===== config.mk =====
export PLATFORM = asap7
export DESIGN_NAME = alu_issue_ctrl
export DESIGN_NICKNAME = d
export VERILOG_FILES = /design/src/rtl/alu_issue_ctrl.sv
export SDC_FILE = /design/constraint.sdc
export NUM_CORES = 1
export LEC_CHECK = 0
export BUFFER_PORTS_ARGS = -buffer_cell BUFx2_ASAP7_75t_R
export CORE_ASPECT_RATIO = 0.8
export CORE_MARGIN = 1.2
export CORE_UTILIZATION = 35
export CORNER = BC
export DETAILED_ROUTE_END_ITERATION = 8
export PLACE_DENSITY = 0.67
export REMOVE_ABC_BUFFERS = 1
export SYNTH_ARGS = -nofsm -noshare
export SYNTH_HDL_FRONTEND = slang
export SYNTH_SLANG_ARGS = --single-unit

===== constraint.sdc =====
# times in ps, capacitances in fF
create_clock -name clk -period 290 [get_ports clk]
set_input_delay 29 -clock clk [delete_from_list [all_inputs] [get_ports clk]]
set_output_delay 29 -clock clk [all_outputs]
set_load 3 [all_outputs]

===== src/rtl/alu_issue_ctrl.sv =====
// ============================================================================
// Module   : alu_issue_ctrl
// Brief    : Decode/issue stage for the 16-bit ALU with a single-entry ID/EX
//            register. Optional multiply support: ALU_ISSUE_MUL_EN.
// Revision : 1.0 - initial release
// ============================================================================
`default_nettype none

module alu_issue_ctrl #(
    parameter int INST_SIZE = 16
) (
    input  logic                 clk,
    input  logic                 rst_n,
    input  logic                 i_in_valid,
    output logic                 o_in_ready,
    input  logic [INST_SIZE-1:0] i_instr,
    input  logic [INST_SIZE-1:0] i_rd_data,
    input  logic [INST_SIZE-1:0] i_rs_data,
    output logic                 o_out_valid,
    input  logic                 i_out_ready,
    output logic [2:0]           o_alu_ctrl,
    output logic [INST_SIZE-1:0] o_in0,
    output logic [INST_SIZE-1:0] o_in1,
    output logic                 o_wr_en,
    output logic [2:0]           o_dest,
    output logic                 o_is_branch,
    output logic                 o_illegal,
    output logic [15:0]          o_issue_cnt
);

    typedef enum logic [1:0] {
        S_IDLE   = 2'd0,
`ifdef ALU_ISSUE_MUL_EN
        S_SETTLE = 2'd1,
`endif
        S_HOLD   = 2'd2
    } state_t;

    state_t                 r_state;
    logic                   r_out_valid;
    logic [2:0]             r_alu_ctrl;
    logic [INST_SIZE-1:0]   r_in0;
    logic [INST_SIZE-1:0]   r_in1;
    logic                   r_wr_en;
    logic [2:0]             r_dest;
    logic                   r_is_branch;
    logic                   r_illegal;
    logic [15:0]            r_issue_cnt;

    logic                   w_legal;
`ifdef ALU_ISSUE_MUL_EN
    logic                   w_mul;
`endif
    logic [2:0]             w_ctrl;
    logic [INST_SIZE-1:0]   w_in1;
    logic                   w_wr_en;
    logic                   w_is_branch;
    logic                   w_in_ready;
    logic                   w_accept;
    logic                   w_fire;
    logic                   w_unused_rs;

    wire [3:0] w_opcode = i_instr[15:12];
    wire [2:0] w_funct  = i_instr[2:0];
    wire [INST_SIZE-1:0] w_imm = {{(INST_SIZE-6){i_instr[5]}}, i_instr[5:0]};

    // The rs field is already resolved into i_rs_data by the register file.
    assign w_unused_rs = ^i_instr[8:6];

    always_comb begin
        w_legal     = 1'b0;
`ifdef ALU_ISSUE_MUL_EN
        w_mul       = 1'b0;
`endif
        w_ctrl      = 3'b000;
        w_in1       = i_rs_data;
        w_wr_en     = 1'b0;
        w_is_branch = 1'b0;
        case (w_opcode)
            4'b0000: begin
                w_ctrl  = w_funct;
                w_wr_en = 1'b1;
                case (w_funct)
                    3'b110, 3'b111: w_legal = 1'b0;
                    3'b101: begin
`ifdef ALU_ISSUE_MUL_EN
                        w_legal = 1'b1;
                        w_mul   = 1'b1;
`else
                        w_legal = 1'b0;
`endif
                    end
                    default: w_legal = 1'b1;
                endcase
            end
            4'b0100: begin
                w_legal = 1'b1;
                w_in1   = w_imm;
                w_wr_en = 1'b1;
            end
            4'b1000: begin
                w_legal     = 1'b1;
                w_ctrl      = 3'b001;
                w_is_branch = 1'b1;
            end
            default: w_legal = 1'b0;
        endcase
    end

    assign w_in_ready = (r_state == S_IDLE) || ((r_state == S_HOLD) && i_out_ready);
    assign w_accept   = i_in_valid && w_in_ready;
    assign w_fire     = r_out_valid && i_out_ready;

    always_ff @(posedge clk or negedge rst_n) begin
        if (!rst_n) begin
            r_state     <= S_IDLE;
            r_out_valid <= 1'b0;
            r_alu_ctrl  <= 3'b000;
            r_in0       <= '0;
            r_in1       <= '0;
            r_wr_en     <= 1'b0;
            r_dest      <= 3'b000;
            r_is_branch <= 1'b0;
            r_illegal   <= 1'b0;
            r_issue_cnt <= 16'h0000;
        end else begin
            r_illegal <= w_accept && !w_legal;
            if (w_fire) begin
                r_issue_cnt <= r_issue_cnt + 16'h0001;
            end
            case (r_state)
`ifdef ALU_ISSUE_MUL_EN
                S_SETTLE: begin
                    r_state     <= S_HOLD;
                    r_out_valid <= 1'b1;
                end
`endif
                default: begin
                    // IDLE and HOLD share the load path; illegal ops never load.
                    if (w_accept && w_legal) begin
                        r_alu_ctrl  <= w_ctrl;
                        r_in0       <= i_rd_data;
                        r_in1       <= w_in1;
                        r_wr_en     <= w_wr_en;
                        r_dest      <= i_instr[11:9];
                        r_is_branch <= w_is_branch;
`ifdef ALU_ISSUE_MUL_EN
                        if (w_mul) begin
                            r_state     <= S_SETTLE;
                            r_out_valid <= 1'b0;
                        end else begin
                            r_state     <= S_HOLD;
                            r_out_valid <= 1'b1;
                        end
`else
                        r_state     <= S_HOLD;
                        r_out_valid <= 1'b1;
`endif
                    end else if (w_fire || (r_state != S_HOLD)) begin
                        r_state     <= S_IDLE;
                        r_out_valid <= 1'b0;
                    end
                end
            endcase
        end
    end

    assign o_in_ready  = w_in_ready;
    assign o_out_valid = r_out_valid;
    assign o_alu_ctrl  = r_alu_ctrl;
    assign o_in0       = r_in0;
    assign o_in1       = r_in1;
    assign o_wr_en     = r_wr_en;
    assign o_dest      = r_dest;
    assign o_is_branch = r_is_branch;
    assign o_illegal   = r_illegal;
    assign o_issue_cnt = r_issue_cnt;

endmodule

`default_nettype wire


Word-level counts from Yosys, hierarchy flattened
Cells that the tools add are included.
W data, S select, Z words.

storage, ports and cells
  register bits = 60
  bits of input ports = 52
  output and inout bits = 59
  logic and storage cells = 42

operators by class
  muxes and demuxes = 10
  equality and inequality tests = 7
  reductions and logical operators = 14
  $add $sub $neg = 1

operators by type and width
  operator                 count
  $add A16 B1 Y16 const B  1
  $mux W16                 1
  $eq A3 B3 Y1 const B     3
  $pmux W3 S2              1
  $logic_and A1 B1 Y1      5
  $mux W1                  5
  $eq A4 B3 Y1 const B     1
  $eq A4 B4 Y1 const B     1
  $logic_not A4 Y1         1
  $mux W2                  2
  $reduce_or A2 Y1         2
  $reduce_or A3 Y1         1
  $eq A2 B2 Y1 const B     1
  $logic_not A2 Y1         1
  $logic_or A1 B1 Y1       2
  $ne A2 B2 Y1 const B     1
  $pmux W1 S2              1
  $reduce_bool A2 Y1       1
  $logic_not A1 Y1         1

Longest topological paths before layout
Gate-level depths: netlist of run 1.

  depth in word-level cells = 6
  depth in mapped cells = 7
  mapped depth without buffers = 4

Worst setup path after synthesis of run 1
Ideal clock, no wire load.

  kind = register -> register
  start point = reg, netlist name o_out_valid
  end point = reg r_in1[10], in the netlist o_in1[10]
  period minus slack after synthesis = 183.4 ps
  cell stages (with the launch flop) = 7
  path slack = 106.6 ps
  arrival = 168.8 ps
  setup time = 14.7 ps
  path through = DFFASRHQNx1 OA21x2 OA211x2 BUFx3 BUFx2 AO21x1 OA21x2

RTL lines
  element               line  RTL
  end signal, assigned  143   r_in1 <= w_in1;
  end, declared         43    logic [INST_SIZE-1:0] r_in1;

Worst setup path in the final report of run 1
  start point = reg r_issue_cnt[5], in the netlist o_issue_cnt[5]
  end point = reg r_issue_cnt[10], in the netlist o_issue_cnt[10]

on the way
  longest elaborated chain between the ends = 1

RTL lines
  element                 line  RTL
  start, declared         48    logic [15:0] r_issue_cnt;
  start signal, assigned  129   r_issue_cnt <= r_issue_cnt + 16'h0001;
  $add A16 B1 Y16         129

Every way passes these cells.
A chain may end at the register's enable or synchronous reset.

==> reports/qor.csv, run 1 <==
metric,value,unit
unrepaired setup endpoints after global routing,false,
power density over the cells,18300,nW/µm²
Static Leakage,25.2,nW
register-to-register setup slack,87,ps
Setup WS post-layout,87.1,ps
register area,22.0,µm²
total grt overflow,0,
"Avg Cell Area, Syn",0.142,µm²
synth unique cells,24,
"Clk Latency, worst-skew pair",45,ps
drt total wl,930,µm
HPWL Detailed,674,µm
diode count,0,
clk_skew,2.17,ps
multi-input logic area,15.1,µm²
synth top area cells,"DFFASRHQNx1 53%, AO21x1 12%, INVx1 6.6%",
Final Max Tran Viols,0,
largest net degree at the start of global routing,59,
crit path max fanout,11,
drt pass-1 iters,3,
Starting Density,0.362,
DIE WIDTH,14.5,µm
Clock transition at path regs,15,ps
vias in the first global route,3100,
synthesis-stage register bit count,58,
Final setup viols,0,
Cell Count Post-Placement,511,
CTS resizes,0,
Mapped Cells,290,
CP required,322,ps
Rel. slew slack,0.386,
min Tclk post-route,203,ps
share of layout cells above drive strength 1,0.367,
dpl ws,89.1,ps
Final #Nets,505,
num rows,35,
worst-margin pin slew,197,ps
CTS Buf Count,9,
boundary pin count,111,
status,finished clean,
worst vdd ir,3.58,mV
Async SR Flop Fraction,1.00,
H-Tree Depth,3,
most frequent cells in the layout,"108 x BUFx2, 62 x INVx1, 58 x DFFASRHQNx1, 58 x TIEHIx1, 56 x AO21x1",
DRC errors left,0,
Synthesis Warnings,1,
Synth Cell Area,41.2,µm²
Max-cap violations,0,
"Seq/Total Area, Yosys",0.533,
GPL Wtd Cong,0.522,
fmax,4.93,GHz
endpoints failing hold,0,
Root Buffer,BUFx4,
CTS tree,done,
DR iter-0 viols,43,
"Data arrival, critical path",235,ps
Final period util,0.700,
Post-DRT Antenna Nets,0,
Hold Crit Class,in2reg,
Crit. End Element,flop,
fill count,643,
sink count of the clock tree,58,
Critical Path Source Type,flop,
Wirelength per Cell,1.76,µm
vias per cell,6.06,
dominant synthesized flop cell,DFFASRHQNx1,
M2 WL,375,µm
M4 WL,99,µm
CORE AREA,114,µm²
worst setup path class,reg2reg,
"commonest non-fill, non-tap cell in the layout",BUFx2,
Synth top area share,0.533,
Total Power,1.00,mW
P&R area growth vs syn,32.8,%
first-pass GRT wire length,1.49,mm
routed via count,3202,
gr usage total,0.0660,
"Setup Fix Bufs, Post-CTS",0,
Die Y,12.1,µm
"area leader, netlist",DFFASRHQNx1,
full die area,176,µm²
number of I/O port buffers,107,
Clock Path Buffers,2,
fin cells,528,
M3 WL post-DR,398,µm
==> sequential cells by signal (all words and copies together), names as in the netlist <==
signal / count
o_in1: 16
o_out_valid: 1
o_dest: 3
o_issue_cnt: 16
o_in0: 16
o_wr_en: 1
o_alu_ctrl: 3
o_illegal: 1
o_is_branch: 1
==> routing by layer <==
metal,GRT usage,part of all wire,vias to the layer above
M1,-,-,1206
M2,0.145,0.40,1767
M3,0.117,0.43,172
M4,0.0373,0.11,57
M5,0.0280,0.059,0
M6,0,0,0
M7,0,0,-
==> path summary, 6_finish.rpt <==
kind	from	end	cells past startpoint
setup / recovery	o_issue_cnt[5]	o_issue_cnt[10]	4
hold / removal	i_rd_data[12]	o_in0[12]	3
setup reg to reg	o_issue_cnt[5]	o_issue_cnt[10]	4
hold reg to reg	o_wr_en	o_wr_en	1
max in group asynchronous	rst_n	o_in0[8]	1
min in group asynchronous	rst_n	o_in0[2]	1
==> where the power goes <==
group          internal [mW]  total, mW  switching [mW]
combinational          0.163      0.339           0.176
clock                  0.177      0.291           0.114
sequential             0.345      0.375          0.0299
total                  0.685       1.00           0.319
==> final cells by class <==
type                       instances  share of cell area
clock buffer                      14              0.0359
clock inverter                     2             0.00293
sequential                        58               0.401
timing repair buffer             112               0.150
tie                               58              0.0463
multi-input combinational        152               0.276
inverter                          62              0.0495
tap                               70              0.0373
==> stage by stage <==
step	setup TNS (ps)	area, µm²	utilization	hold slack [ps]
floorplan	-37.4	42.4	-	12.1
global placement	0	52.6	0.462	42.1
detailed placement	0	52.6	0.462	41.4
CTS	0	54.8	0.481	1.87
global route	0	54.8	0.481	0.741
finish	0	54.8	0.481	2.93
==> synth_stat cells (all sizes together), types with 4 or more instances <==
| cell type | n |
|---|---|
| AND2 | 6 |
| DFFASRHQN | 58 |
| OA21 | 19 |
| OR3 | 4 |
| NAND2 | 4 |
| INV | 62 |
| BUF | 17 |
| AO21 | 56 |
| OR4 | 8 |
| AND3 | 24 |
| XNOR2 | 13 |
==> repair_timing <==
item / 4_1_cts / 5_1_grt
endpoints found under the hold margin: 1 / 0
hold buffers: 1 / 0
setup endpoints to repair: 0 / 0
==> logic make-up after synthesis <==
| group | share of synthesized area |
|---|---|
| XOR/XNOR | 0.0509 |
| other | 0.00106 |
| AND/OR/NAND/NOR | 0.133 |
| flip-flops | 0.533 |
| buffers and inverters | 0.0990 |
| AO/OA/AOI/OAI | 0.183 |
==> worst max-delay path, stage by stage, from the launching register on <==
cell and delay (ps):
DFFASRHQNx1 50, OR4x1 29, OR4x1 49, OR5x1 39, XNOR2x2 21
Power figures use the tool's default switching activity.
==> inputs of run 2 (changes only) <==
- PLACE_DENSITY: 0.67 -> 0.69
- clock period: 290 -> 169 ps (I/O delays scaled with it)
==> run 2 against run 1 <==
  * The run now ends with setup timing unresolved
  * Sequential share of layout area fell by 4.9 points
  * Die area stayed put
  * Clock power rose by 66%
  * Wire length increased by 14%
  * Clock skew is 0.24 ps higher
  * Via count grew 11%
  * First-iteration DRC count up 74%
  * Sequential cell count unchanged
==> reports/qor.csv, run 2 (synthesis gave the netlist of run 1 again) <==
metric,value,unit,change
status,"finished, violations left",,
failing checks,setup timing,,
boundary pin count,111,,unchanged
"Largest delay share family, worst path",simple AND/OR/NAND/NOR gates,,
number of I/O port buffers,107,,unchanged
min Tclk post-route,179,ps,-23.6 ps
depth of the worst hold-timing path,3,,unchanged
diode count,0,,unchanged
DIE WIDTH,14.5,µm,unchanged
Final #Nets,578,,+14%
crit path max fanout,5,,-6
fmax,5.58,GHz,+13%
CP Depth,4,,unchanged
gr usage total,0.0756,,+0.00959
Root Buffer,BUFx4,,
"commonest non-fill, non-tap cell in the layout",BUFx2,,
Clock transition at path regs,14,ps,about the same
share of layout cells above drive strength 1,0.455,,+0.0879
WHS,2.74,ps,-0.195 ps
Rel. slew slack,0.760,,+0.375
GPL Wtd Cong,0.580,,+11%
clk_skew,2.41,ps,+0.244 ps
Crit. End Element,flop,,
max layer used,M5,,
endpoints failing hold,0,,unchanged
DR iter-0 viols,75,,+74%
DRC errors left,0,,unchanged
Clock Path Buffers,2,,unchanged
drt pass-1 iters,4,,+1
Die Y,12.1,µm,unchanged
Hold Crit Class,in2reg,,
worst-margin pin slew,76.7,ps,-120 ps
Max-cap violations,0,,unchanged
Starting Density,0.362,,unchanged
drt total wl,1.06,mm,+14%
Setup WS post-layout,-10.3,ps,-97.4 ps
HPWL Detailed,717,µm,+6.4%
CP max-delay cell,DFFASRHQNx1,,
unrepaired setup endpoints after global routing,true,,
M3 WL post-DR,475,µm,+19%
fin cells,600,,+14%
CORE AREA,114,µm²,unchanged
Final Max Tran Viols,0,,unchanged
vias per cell,5.93,,-2.2%
num rows,35,,unchanged
"Data arrival, critical path",210,ps,-25 ps
CP required,200,ps,-122 ps
Wirelength per Cell,1.76,µm,about the same
H-Tree Depth,3,,unchanged
Static Leakage,33.0,nW,+31%
worst vdd ir,7.06,mV,+97%
full die area,176,µm²,unchanged
routed via count,3559,,+11%
worst path buffer plus inverter count,0,,unchanged
Post-DRT Antenna Nets,0,,unchanged
Reg2Reg Depth,4,,unchanged
vias in the first global route,3425,,+10%
first-pass GRT wire length,1.69,mm,+14%
CTS Buf Count,9,,unchanged
Final period util,1.06,,+0.361
P&R area growth vs syn,51.3,%,
largest net degree at the start of global routing,40,,-32%
worst setup path class,reg2reg,,
delay of the slowest critical-path stage,44,ps,-6 ps
Final setup viols,46,,+46
total grt overflow,0,,unchanged
M2 WL,408,µm,+8.8%
"Critical Path, Cell by Cell",OR4x1 > OR4x2 > OR5x1 > XNOR2x2,,
Critical Path Source Type,flop,,
sink count of the clock tree,58,,unchanged
"Clk Latency, worst-skew pair",45,ps,about the same
CTS tree,done,,
most frequent cells in the layout,"151 x BUFx2, 62 x INVx1, 58 x DFFASRHQNx1, 58 x TIEHIx1, 56 x AO21x1",,
Cell Count Post-Placement,530,,+3.7%
power density over the cells,28800,nW/µm²,+57%
M4 WL,116,µm,+17%
[run 2: cell count changes in the layout (fill, tap and decap cells not counted), sizes merged]
| cell | delta |
|---|---|
| BUF | +73 |
| INV | -2 |
| OR4 | +1 |
[run 2: power breakdown]
part / internal, mW / switching [mW] / total, mW / leakage (nW)
sequential: 0.591 / 0.0409 / 0.632 / 6.80
combinational: 0.344 / 0.336 / 0.680 / 24.5
clock: 0.305 / 0.177 / 0.482 / 1.72
total: 1.24 / 0.554 / 1.79 / 33.0
[run 2: final timing paths]
| check | start | end | slack [ps] |
|---|---|---|---|
| worst max-delay path | o_issue_cnt[4] | o_issue_cnt[10] | -10 |
| worst min-delay path | i_instr[12] | o_is_branch | 3 |
| worst max register to register | o_issue_cnt[4] | o_issue_cnt[10] | -10 |
| worst min register to register | o_wr_en | o_wr_en | 42 |
| max in group asynchronous | rst_n | o_out_valid | 123 |
| min in group asynchronous | rst_n | o_in0[8] | 10 |
[run 2: per-layer routing]
layer / global-route usage / vias to the layer above
M7: 0 / -
M6: 0 / 0
M5: 0.0283 / 0
M4: 0.0324 / 66
M3: 0.138 / 268
M2: 0.174 / 1872
M1: - / 1353
[run 2: per-stage QoR]
| step | power (mW) | cell area, µm² | util | setup TNS, ps | setup WS, ps |
|---|---|---|---|---|---|
| 6_report | 1.79 | 62.4 | 0.548 | -337 | -10.3 |
| 5_1_grt | 1.85 | 62.4 | 0.548 | -504 | -13.1 |
| 4_1_cts | 1.80 | 62.2 | 0.547 | -159 | -8.39 |
| 3_5_place_dp | 1.28 | 54.7 | 0.481 | -218 | -17.0 |
| 3_3_place_gp | 1.28 | 54.7 | 0.481 | -143 | -15.2 |
| 2_1_floorplan | 1.04 | 42.4 | - | -4429 | -113 |
[run 2: timing repair]
action	4_1_cts	5_1_grt
setup buffers	3	0
pin swaps	38	20
gates resized for setup	17	3
hold buffers	42	1
endpoints found under the hold margin	61	1
cloned	9	0
endpoints found under the setup margin	50	49
[run 2: worst register-to-register path, stage delays in order, from the launching register on]
cell and delay [ps]:
DFFASRHQNx1 44, OR4x1 32, OR4x2 36, OR5x1 32
XNOR2x2 21
[run 2: cell type report]
type                    instances  area, µm²
well taps                      70       2.04
multi-input cells             153       15.3
flip-flops and latches         58       22.0
inverters                      62       2.71
tie cells                      58       2.54
clock buffers                  15       2.04
repair buffers                184       15.8
fillers                       600       51.4
